$ cat src/rtl/mul_div_issue_ctrl.sv
// Issue/sequencing stage in front of the 32x32 unsigned multiplier: RV32M sign handling, launch/wait/fix, valid/ready result.
// Optional MUL_ZERO_BYPASS_EN: a zero operand skips the multiplier and produces 0 directly. WAIT_MAX must be >= 8.
module mul_div_issue_ctrl #(
  parameter int TAG_W    = 5,
  parameter int WAIT_MAX = 15
) (
  input  logic              clk,
  input  logic              rst_n,
  input  logic              req_valid,
  output logic              req_ready,
  input  logic [1:0]        req_op,
  input  logic [31:0]       req_rs1,
  input  logic [31:0]       req_rs2,
  input  logic [TAG_W-1:0]  req_tag,
  input  logic              flush,
  output logic [31:0]       mul_op1,
  output logic [31:0]       mul_op2,
  input  logic [63:0]       mul_answer,
  input  logic              mul_done,
  output logic              resp_valid,
  input  logic              resp_ready,
  output logic [31:0]       resp_data,
  output logic [TAG_W-1:0]  resp_tag,
  output logic              err
);

  localparam logic [2:0] S_IDLE   = 3'd0;
  localparam logic [2:0] S_LAUNCH = 3'd1;
  localparam logic [2:0] S_WAIT   = 3'd2;
  localparam logic [2:0] S_FIX    = 3'd3;
  localparam logic [2:0] S_DONE   = 3'd4;

  localparam int CNT_W = $clog2(WAIT_MAX + 1);
  localparam logic [CNT_W-1:0] CNT_LAST = CNT_W'(WAIT_MAX - 1);

  localparam logic [1:0] OP_MUL    = 2'b00;
  localparam logic [1:0] OP_MULH   = 2'b01;
  localparam logic [1:0] OP_MULHSU = 2'b10;

  logic [2:0]       r_state;
  logic [2:0]       w_state_nxt;
  logic [CNT_W-1:0] r_wait_cnt;
  logic [31:0]      r_mul_op1;
  logic [31:0]      r_mul_op2;
  logic [63:0]      r_prod;
  logic             r_neg;
  logic             r_hi;
  logic [TAG_W-1:0] r_tag;
  logic [31:0]      r_resp_data;
  logic [TAG_W-1:0] r_resp_tag;
  logic             r_err;

  logic             w_s1;
  logic             w_s2;
  logic [31:0]      w_mag1;
  logic [31:0]      w_mag2;
  logic             w_accept;
  logic             w_bypass;
  logic             w_wait_expired;
  logic             w_timeout;
  logic [63:0]      w_prod_signed;

  // Only MULH/MULHSU treat rs1 as signed, only MULH treats rs2 as signed.
  assign w_s1   = ((req_op == OP_MULH) || (req_op == OP_MULHSU)) && req_rs1[31];
  assign w_s2   = (req_op == OP_MULH) && req_rs2[31];
  assign w_mag1 = w_s1 ? (~req_rs1 + 32'd1) : req_rs1;
  assign w_mag2 = w_s2 ? (~req_rs2 + 32'd1) : req_rs2;

`ifdef MUL_ZERO_BYPASS_EN
  assign w_bypass = (req_rs1 == 32'd0) || (req_rs2 == 32'd0);
`else
  assign w_bypass = 1'b0;
`endif

  assign w_accept       = (r_state == S_IDLE) && req_valid && !flush;
  assign w_wait_expired = (r_wait_cnt == CNT_LAST);
  assign w_timeout      = (r_state == S_WAIT) && !mul_done && w_wait_expired && !flush;
  assign w_prod_signed  = r_neg ? (~mul_answer + 64'd1) : mul_answer;

  // NOTE: every variable assigned in always_comb gets a default first, so no path can infer a latch.
  always_comb begin
    w_state_nxt = r_state;
    case (r_state)
      S_IDLE:   if (w_accept) w_state_nxt = w_bypass ? S_FIX : S_LAUNCH;
      S_LAUNCH: w_state_nxt = S_WAIT;
      S_WAIT: begin
        if (mul_done)            w_state_nxt = S_FIX;
        else if (w_wait_expired) w_state_nxt = S_IDLE;
      end
      S_FIX:    w_state_nxt = S_DONE;
      S_DONE:   if (resp_ready) w_state_nxt = S_IDLE;
      default:  w_state_nxt = S_IDLE;
    endcase
    // flush wins over everything, including acceptance in IDLE and a handshake in DONE.
    if (flush) w_state_nxt = S_IDLE;
  end

  // NOTE: sequential state uses non-blocking assignments so every register samples pre-edge values.
  always_ff @(posedge clk or negedge rst_n) begin
    if (!rst_n) begin
      r_state    <= S_IDLE;
      r_wait_cnt <= '0;
      r_err      <= 1'b0;
    end else begin
      r_state    <= w_state_nxt;
      r_wait_cnt <= (r_state == S_WAIT) ? r_wait_cnt + 1'b1 : '0;
      r_err      <= w_timeout;
    end
  end

  // NOTE: datapath registers are reset too, because their reset values are visible on the ports.
  always_ff @(posedge clk or negedge rst_n) begin
    if (!rst_n) begin
      r_mul_op1   <= '0;
      r_mul_op2   <= '0;
      r_prod      <= '0;
      r_neg       <= 1'b0;
      r_hi        <= 1'b0;
      r_tag       <= '0;
      r_resp_data <= '0;
      r_resp_tag  <= '0;
    end else begin
      if (w_accept) begin
        r_neg <= w_s1 ^ w_s2;
        r_hi  <= (req_op != OP_MUL);
        r_tag <= req_tag;
        if (w_bypass) begin
          r_prod <= '0;
        end else begin
          r_mul_op1 <= w_mag1;
          r_mul_op2 <= w_mag2;
        end
      end
      if ((r_state == S_WAIT) && mul_done) r_prod <= w_prod_signed;
      if (r_state == S_FIX) begin
        r_resp_data <= r_hi ? r_prod[63:32] : r_prod[31:0];
        r_resp_tag  <= r_tag;
      end
    end
  end

  assign req_ready  = (r_state == S_IDLE);
  assign resp_valid = (r_state == S_DONE);
  assign mul_op1    = r_mul_op1;
  assign mul_op2    = r_mul_op2;
  assign resp_data  = r_resp_data;
  assign resp_tag   = r_resp_tag;
  assign err        = r_err;

endmodule

$ cat config.mk
export PLATFORM = asap7
export DESIGN_NAME = mul_div_issue_ctrl
export DESIGN_NICKNAME = d
export VERILOG_FILES = /design/src/rtl/mul_div_issue_ctrl.sv
export SDC_FILE = /design/constraint.sdc
export NUM_CORES = 1
export LEC_CHECK = 0
export ABC_AREA = 1
export ABC_CLOCK_PERIOD_IN_PS = 330
export BUFFER_PORTS_ARGS = -buffer_cell BUFx2_ASAP7_75t_R
export CAP_MARGIN = 20
export CORE_ASPECT_RATIO = 1.2
export CORE_MARGIN = 1.2
export CORE_UTILIZATION = 30
export CORNER = TC
export DETAILED_ROUTE_END_ITERATION = 8
export PLACE_DENSITY = 0.5
export SYNTH_ARGS = -nofsm -noshare
export SYNTH_HDL_FRONTEND = slang
export SYNTH_SLANG_ARGS = --single-unit
$ cat constraint.sdc
# times in ps, capacitances in fF
create_clock -name clk -period 330 [get_ports clk]
set_input_delay 0 -clock clk [delete_from_list [all_inputs] [get_ports clk]]
set_output_delay 0 -clock clk [all_outputs]
set_load 2 [all_outputs]
# Yosys cells after proc, flatten, opt, wreduce, memory -nomap -nowiden
# Cells that the tools add are included.
totals:
  out_inout_bits: 104
  word_cells: 55
  in_bits: 141
  ff_bits: 180
classes:
  reduce_logical: 14
  eq_ne: 10
  muxes: 12
  bitwise_logic: 4
  n_addsub: 4
op_table:
  columns: ["cell", "count"]
  rows:
  - ["2-to-1 mux 64 bit", 2]
  - ["2-to-1 mux 32 bit", 3]
  - ["adder 32 x 1 -> 32 bit (second input constant)", 2]
  - ["adder 64 x 1 -> 64 bit (second input constant)", 1]
  - ["inverter 32 bit", 2]
  - ["inverter 64 bit", 1]
  - ["2-to-1 mux 3 bit", 5]
  - ["one-hot mux 3 bit (5 select lines)", 1]
  - ["logical AND 1 bit", 8]
  - ["== test 3 x 2 -> 1 bit (second input constant)", 2]
  - ["adder 4 x 1 -> 4 bit (second input constant)", 1]
  - ["== test 4 bit (second input constant)", 1]
  - ["2-to-1 mux 4 bit", 1]
  - ["inequality test 4 bit (second input constant)", 1]
  - ["== test 3 x 1 -> 1 bit (second input constant)", 1]
  - ["== test 3 bit (second input constant)", 1]
  - ["zero test 3 bit", 1]
  - ["inequality test 3 x 1 -> 1 bit (second input constant)", 1]
  - ["inequality test 3 x 2 -> 1 bit (second input constant)", 1]
  - ["AND reduction 3 bit", 1]
  - ["== test 2 x 1 -> 1 bit (second input constant)", 1]
  - ["== test 2 bit (second input constant)", 1]
  - ["zero test 1 bit", 2]
  - ["nonzero test 2 bit", 1]
  - ["2 further kinds", 2]

# Depth between registers and ports, before layout
# Gate-level depths: netlist of run 1.
logic_depth:
  ltp_word: 6
  depth_mapped: 10
  ltp_nobuf: 9

# Worst setup path before layout of run 1
# OpenSTA, ideal clock, no wires.
synth_path:
  path_kind: "reg-to-reg"
  start: "register r_state[1]"
  end: "register r_mul_op1[1], in the netlist mul_op1[1]"
  synth_period_minus_slack_ps: 263.4
  t_required_ps: 303.1
  stages_incl_launch_ff: 9
  n_path_buf: 2
  setup_slack_ps: 66.6
  setup_time_ps: 26.9
  t_arrival_ps: 236.5
  cell_sequence: "DFFASRHQNx1 INVx2 NOR2x2 AND3x1 BUFx3 INVx2 BUFx3 AO21x1 OAI21x1"
synth_between:
  elab_chain_cells: 3
synth_lines:
  columns: ["element", "line", "text"]
  rows:
  - ["start, declared", "40", "logic [2:0] r_state;"]
  - ["start signal, assigned", "105", "r_state <= w_state_nxt;"]
  - ["zero test 3 bit", null, null]
  - ["via req_ready", "10", "output logic req_ready,"]
  - ["logical AND 1 bit (2 in a row)", "75", "assign w_accept = (r_state == S_IDLE) && req_valid && !flush;"]
  - ["end signal, assigned", "130", "r_mul_op1 <= w_mag1;"]
  - ["end, declared", "43", "logic [31:0] r_mul_op1;"]
# The timed path passes the listed nets, and every way through them passes these cells.
# A chain may end at the register's enable or synchronous reset.

# Worst setup path in the final report of run 1
layout_path:
  start: "register r_state[1]"
  end: "register r_mul_op1[31], in the netlist mul_op1[31]"
layout_between:
  elab_chain_cells: 3
layout_lines:
  columns: ["element", "line"]
  rows:
  - ["zero test 3 bit", "75"]
  - ["logical AND 1 bit (2 in a row)", "75"]
# No other way between the ends.

==> impl_metrics.tcl, run 1 <==
set metrics [dict create \
    grt_use_m3 0.194 \
    antenna_left 0 \
    num_rows 102 \
    m4_usage 0.0267 \
    final_cell_mix "708 x BUFx2, 301 x NOR2x1, 206 x NAND2x1" \
    cpMostUsedCell "BUFx2" \
    ys_warn_count 1 \
    slew_headroom 0.203 \
    report.final.slew_viol_count 0 \
    drv_cap 0 \
    nNetsFinal 2541 \
    drt_first_pass_iters 4 \
    clk_latency_ps 84 \
    cts_setup_buffers 0 \
    p_int_w 0.00261 \
    grt_max_degree 69 \
    p_total_w 0.00430 \
    swShare 0.394 \
    synth_compound_area_frac 0.191 \
    diodes 0 \
    max_stage_delay_ps 77 \
    m2_usage 0.203 \
    syn_area_um2 194 \
    critPathRequiredTime_ps 392 \
    synth_cells 1532 \
    finClkSkew_ps 8.24 \
    drive_above_1_share 0.397 \
    hpwl_mm 4.37 \
    power.density_nw_per_um2 16200 \
    gp_congestion 0.581 \
    ios 245 \
    cp_slowest_cell "DFFASRHQNx1" \
    whs_ps 5.32 \
    grt_overflow_total 0 \
    root_buffer "BUFx8" \
    grt_pass1_wl_mm 8.78 \
    synth_fa_ha_area_frac 0 \
    tritoncts "built" \
    postSynthAreaPerCell_um2 0.127 \
    worst-setup-path-type "register to register" \
    seq_area_frac_synth 0.351 \
    htreeDepth 4 \
    totalWireLength_mm 5.91 \
    clk_pin_slew_ps 17 \
    cts_max_path_buffers 2 \
    gr-usage-all-layers 0.0918 \
    ys_ff_latch 180 \
    worstPathCellList "INVx2 -> NOR2x2 -> AND3x1 -> BUFx10 -> OA21x2 -> BUFx2 -> AOI22x1 -> BUFx2" \
    synthXorXnorAreaFrac 0.0892 \
    cts_buffers 17 \
    portBuffers 244 \
    synth_comb_area_leader "simple AND/OR/NAND/NOR gates" \
    die_x_um 25.6 \
    comb_power_share 0.543 \
    cts_sinks 180 \
    path_buf_inv 4 \
    clkPwrFrac 0.163 \
    yosys.area_share.simple 0.294 \
    leakagePower_nw 182 \
    global_route.peak_usage_layer "M2" \
    pre_cts_ws_ps 49.0 \
    drtIter0Drc 269 \
    dr_total_vias 16400 \
    crit_fanout 54 \
    core_area_um2 638 \
    grt_pass1_vias 15500 \
    vdd_drop_max_mv 4.75 \
    final_common_cell "BUFx2" \
    die_h_um 30.3 \
    cp-start-kind "register" \
    worst_pin_slew_ps 255 \
    start_util 0.305 \
    areaGrowthSynthToFinish_pct 36.5 \
    final_util 0.416 \
    timing.fmax_mhz 3150 \
    vias_per_cell 6.26 \
    setup_viol_count_final 0 \
    worstSetupEndpointType "register" \
    wire_per_inst_um 2.26 \
    hold_class "primary input to register" \
    power_switching_w 0.00169 \
    setup_ws_ps 12.8 \
    die_area_um2 777 \
    setup_tns_ps 0 \
    rsz0062_at_grt "false" \
    n_fill_cell 3475 \
    fin_crit_sh 0.961 \
    path_delay_family "buffers and inverters" \
    cp.arrival_ps 379 \
    status "complete, no violations" \
    min_period_ps 317 \
    hold_viol 0 \
    seq_power_share 0.294 \
    yosysUniqueCellTypes 37 \
    drc 0 \
]
layout make-up:
class / instances / area, um^2 / share of cell area
clock inverter: 12 / 2.20 / 0.00829
tap: 204 / 5.95 / 0.0224
clock buffer: 20 / 5.66 / 0.0213
inverter: 213 / 9.46 / 0.0356
tie: 180 / 7.87 / 0.0297
sequential: 180 / 68.2 / 0.257
timing repair buffer: 729 / 54.4 / 0.205
multi-input combinational: 1079 / 112 / 0.421
synth_stat cells:
cell type    number  area, um^2
NOR2x1          301        26.3
INVx1           206        9.01
NAND2x1         206        18.0
DFFASRHQNx1     180        68.2
AO21x1          178        15.6
OAI21x1          83        9.68
XOR2x2           58        9.30
AOI21x1          48        5.60
BUFx2            39        2.84
XNOR2x2          37        5.93
OA211x2          33        3.85
NOR3x1           22        3.53
AND2x2           16        1.40
BUFx3            16        1.40
AND3x1           15        1.31
NAND2x2          13        1.90
OA21x2           13        1.33
XOR2x1           10        1.75
NAND3x1           9        1.44
NOR2x2            9        1.31
AND4x1            8       0.816
INVx2             6       0.350
OR4x1             4       0.408
OR2x2             3       0.262
AO21x2            2       0.204
BUFx12f           2       0.525
BUFx6f            2       0.292
OA22x2            2       0.292
OR3x1             2       0.175
XNOR2x1           2       0.350
AO22x1            1       0.131
AOI211x1          1       0.175
AOI22x1           1       0.146
INVx3             1      0.0729
NAND3x2           1       0.292
OAI22x1           1       0.146
TIEHIx1           1      0.0437
through the flow:
step | cells | instance area, um^2
2_1_floorplan | 1711 | 202
3_3_place_gp | 2121 | 224
5_1_grt | 2617 | 265
4_1_cts | 2584 | 263
3_5_place_dp | 2121 | 224
6_report | 2617 | 265
tightest hold or removal path: stages:
cell and delay (ps):
BUFx2 13, BUFx2 21, BUFx2 21, XOR2x2 26, AO21x1 19
logic make-up after synthesis:
group	after synthesis
AO/OA/AOI/OAI	363
XOR/XNOR	107
buffers and inverters	272
flip-flops	180
other	1
AND/OR/NAND/NOR	609
per-layer routing:
layer	routed length [um]	vias up
M5	137	0
M2	2280	9141
M1	-	6344
M6	0	0
M4	463	122
M3	3030	779
M7	0	-
final timing paths:
kind / slack, ps / start / end / cells past startpoint
max in group asynchronous: 173 / rst_n / r_prod[47] / 8
setup / recovery: 13 / r_state[1] / mul_op1[31] / 8
min in group asynchronous: 12 / rst_n / r_prod[20] / 7
hold reg to reg: 57 / mul_op1[1] / mul_op1[1] / 1
hold / removal: 5 / mul_answer[14] / r_prod[14] / 5
setup reg to reg: 13 / r_state[1] / mul_op1[31] / 8
power by group through the flow:
stage | Combinational, W | Clock, W | Sequential (W)
floorplan | 0.00163 | 0 | 0.00124
global route | 0.00246 | 0.000738 | 0.00128
detailed placement | 0.00207 | 0 | 0.00128
finish | 0.00234 | 0.000702 | 0.00126
global placement | 0.00206 | 0 | 0.00128
CTS | 0.00234 | 0.000716 | 0.00127
timing repair:
item                                    in CTS  in global routing
endpoints found under the hold margin      205                 23
hold buffers                               431                 33
endpoints found under the setup margin       0                  0
flip-flops by register name, summed over array words and instances (netlist names):
name and cells:
err 1, resp_tag 5, mul_op1 32, r_state 3
r_prod 64, r_hi 1, r_wait_cnt 4, r_neg 1
resp_data 32, mul_op2 32, r_tag 5
No activity file was read; power rests on OpenSTA's default activity.
==> run 2: changes to the inputs <==
--- a/config.mk
+++ b/config.mk
@@ -5,7 +5,6 @@
 export SDC_FILE = /design/constraint.sdc
 export NUM_CORES = 1
 export LEC_CHECK = 0
-export ABC_AREA = 1
 export ABC_CLOCK_PERIOD_IN_PS = 330
 export BUFFER_PORTS_ARGS = -buffer_cell BUFx2_ASAP7_75t_R
 export CAP_MARGIN = 20
==> impl_metrics.tcl, run 2 <==
set metrics [dict create \
    drc 0 \
    drive_above_1_share 0.527 \
    synth_most_common_cell "DFFASRHQNx1" \
    largest_register_ffs 64 \
    slew_headroom 0.278 \
    hold_viol 0 \
    n_fill_cell 3075 \
    diodes 0 \
    path_buf_inv 3 \
    postSynthAreaPerCell_um2 0.136 \
    synth_common_cells "180 x DFFASRHQNx1, 155 x INVx1, 133 x OA21x2" \
    cts_max_path_buffers 2 \
    yosysUniqueCellTypes 31 \
    nNetsFinal 2298 \
    p_int_w 0.00215 \
    finClkSkew_ps 7.21 \
    gp_congestion 0.584 \
    p_total_w 0.00325 \
    fin_crit_sh 0.988 \
    drtIter0Drc 375 \
    placed_cells 1879 \
    min_period_ps 326 \
    synth_ff_type "DFFASRHQNx1" \
    start_util 0.305 \
    report.final.slew_viol_count 0 \
    endpoint "r_prod[56]" \
    grt_pass1_vias 14700 \
    synth_comb_area_leader "simple AND/OR/NAND/NOR gates" \
    ys_warn_count 1 \
    clkPwrFrac 0.220 \
    leakagePower_nw 188 \
    reg2reg_slack_ps 4 \
    die_area_um2 711 \
    seq_area_frac_synth 0.386 \
    drv_cap 0 \
    cts_buffers 17 \
    crit_start "r_state[0]" \
    grt_overflow_total 0 \
    max_stage_delay_ps 69 \
    worstSetupEndpointType "register" \
    root_buffer "BUFx8" \
    portBuffers 244 \
    synth_top_area_share 0.386 \
    tritoncts "built" \
    cts_setup_buffers 0 \
    status "complete, no violations" \
    drt_first_pass_iters 6 \
    setup_viol_count_final 0 \
    comb_power_share 0.432 \
    final_common_cell "BUFx2" \
    cp.arrival_ps 402 \
    yosysTopAreaCell "DFFASRHQNx1" \
    dr_total_vias 16200 \
    antenna_left 0 \
    cp.depth 6 \
    reg2reg_to "r_prod[56]" \
    synth_compound_area_frac 0.227 \
    ys_ff_latch 180 \
    power_switching_w 0.00111 \
    ios 245 \
    clk_pin_slew_ps 16 \
    timing.fmax_mhz 3070 \
    fin_cells 2364 \
    cts_sinks 180 \
    regMostFlops "r_prod" \
    power.density_nw_per_um2 13100 \
    worstPathCellList "INVx1 -> OR4x1 -> BUFx10 -> OR5x1 -> OA211x2 -> BUFx2" \
    final_cell_mix "695 x BUFx2, 180 x DFFASRHQNx1, 180 x TIEHIx1" \
    gr-usage-all-layers 0.0919 \
    synth_cells 1294 \
    setup_tns_ps 0 \
    synth_fa_ha_area_frac 0 \
    hpwl_mm 3.92 \
    crit_fanout 42 \
    core_area_um2 578 \
    clk_latency_ps 85 \
    critPathRequiredTime_ps 405 \
    rsz0062_at_grt "true" \
    vias_per_cell 6.84 \
    wire_per_inst_um 2.34 \
    areaGrowthSynthToFinish_pct 40.5 \
    num_rows 97 \
    swShare 0.340 \
    hold_class "primary input to register" \
    cp_slowest_cell "DFFASRHQNx1" \
    worst_pin_slew_ps 231 \
    grt_max_degree 68 \
    path_delay_family "simple AND/OR/NAND/NOR gates" \
    r2r_start "r_state[0]" \
    totalWireLength_mm 5.53 \
    htreeDepth 4 \
    synthXorXnorAreaFrac 0.0627 \
    vdd_drop_max_mv 6.02 \
    worstRegToRegCells 6 \
    worst-setup-path-type "register to register" \
    ys_async_sr_fraction 1.00 \
    yosys.area_share.simple 0.254 \
    seq_power_share 0.348 \
    synthTopCellsByArea "DFFASRHQNx1 39%, OA21x2 7.7%, OR4x1 6.4%, XOR2x2 5.2%, NAND2x1 4.8%" \
    die_x_um 24.5 \
    die_h_um 29.0 \
    cp-start-kind "register" \
    grt_pass1_wl_mm 8.27 \
    syn_area_um2 177 \
]
## run 2: how the worst min path moves through the flow
stage | start | endpoint | slack [ps] | cells past startpoint
after global routing | req_rs1[21] | mul_op1[21] | 0.5 | 5
after CTS | req_tag[0] | r_tag[0] | -35 | 4
final | req_rs1[21] | mul_op1[21] | 4 | 5
after floorplan | rst_n | err | -21 | 0
after detailed placement | flush | r_state[2] | 18 | 2
after global placement | flush | r_state[2] | 17 | 2
## run 2: timing repair
action	4_1_cts	5_1_grt
hold buffers	384	69
hold endpoints to repair	229	36
setup endpoints to repair	0	8
## run 2: power groups by stage
stage	registers (W)	clock network (W)	logic [W]
after floorplan	0.00112	0	0.000912
after global placement	0.00114	0	0.00124
after detailed placement	0.00114	0	0.00125
after CTS	0.00113	0.000730	0.00140
after global routing	0.00114	0.000751	0.00148
final	0.00113	0.000717	0.00141
## run 2: through the flow
stage	hold slack, ps	area [um^2]	util	setup slack (ps)
final	3.78	248	0.429	3.84
after global placement	17.5	207	0.358	27.4
after detailed placement	17.9	207	0.358	24.5
after global routing	0.489	248	0.429	-4.82
after floorplan	-21.2	184	-	25.2
after CTS	-34.5	243	0.420	8.49
## run 2: layout make-up
| type | count | area [um^2] | share of cell area |
|---|---|---|---|
| multi-input combinational | 884 | 96.1 | 0.387 |
| sequential | 180 | 68.2 | 0.275 |
| timing repair buffer | 739 | 55.8 | 0.225 |
| tie | 180 | 7.87 | 0.0317 |
| inverter | 155 | 6.81 | 0.0274 |
| clock buffer | 20 | 5.89 | 0.0237 |
| tap | 194 | 5.66 | 0.0228 |
| clock inverter | 12 | 1.76 | 0.00711 |
## run 2: logic make-up after synthesis
family	Yosys count
AO/OA/AOI/OAI	340
XOR/XNOR	69
buffers and inverters	229
flip-flops	180
other	1
AND/OR/NAND/NOR	475
## run 2: per-layer routing
layer / routed length (um) / GRT usage / vias to the layer above
M3: 2670 / 0.183 / 939
M1: - / - / 6102
M5: 171 / 0.0242 / 2
M2: 2140 / 0.208 / 8992
M7: 0 / 0 / -
M4: 542 / 0.0346 / 133
M6: 0 / 0 / 0
## run 2: tightest hold or removal path, stage by stage
cell and delay (ps):
BUFx2 15, BUFx2 21, BUFx2 21, OR3x1 26, AND4x1 17
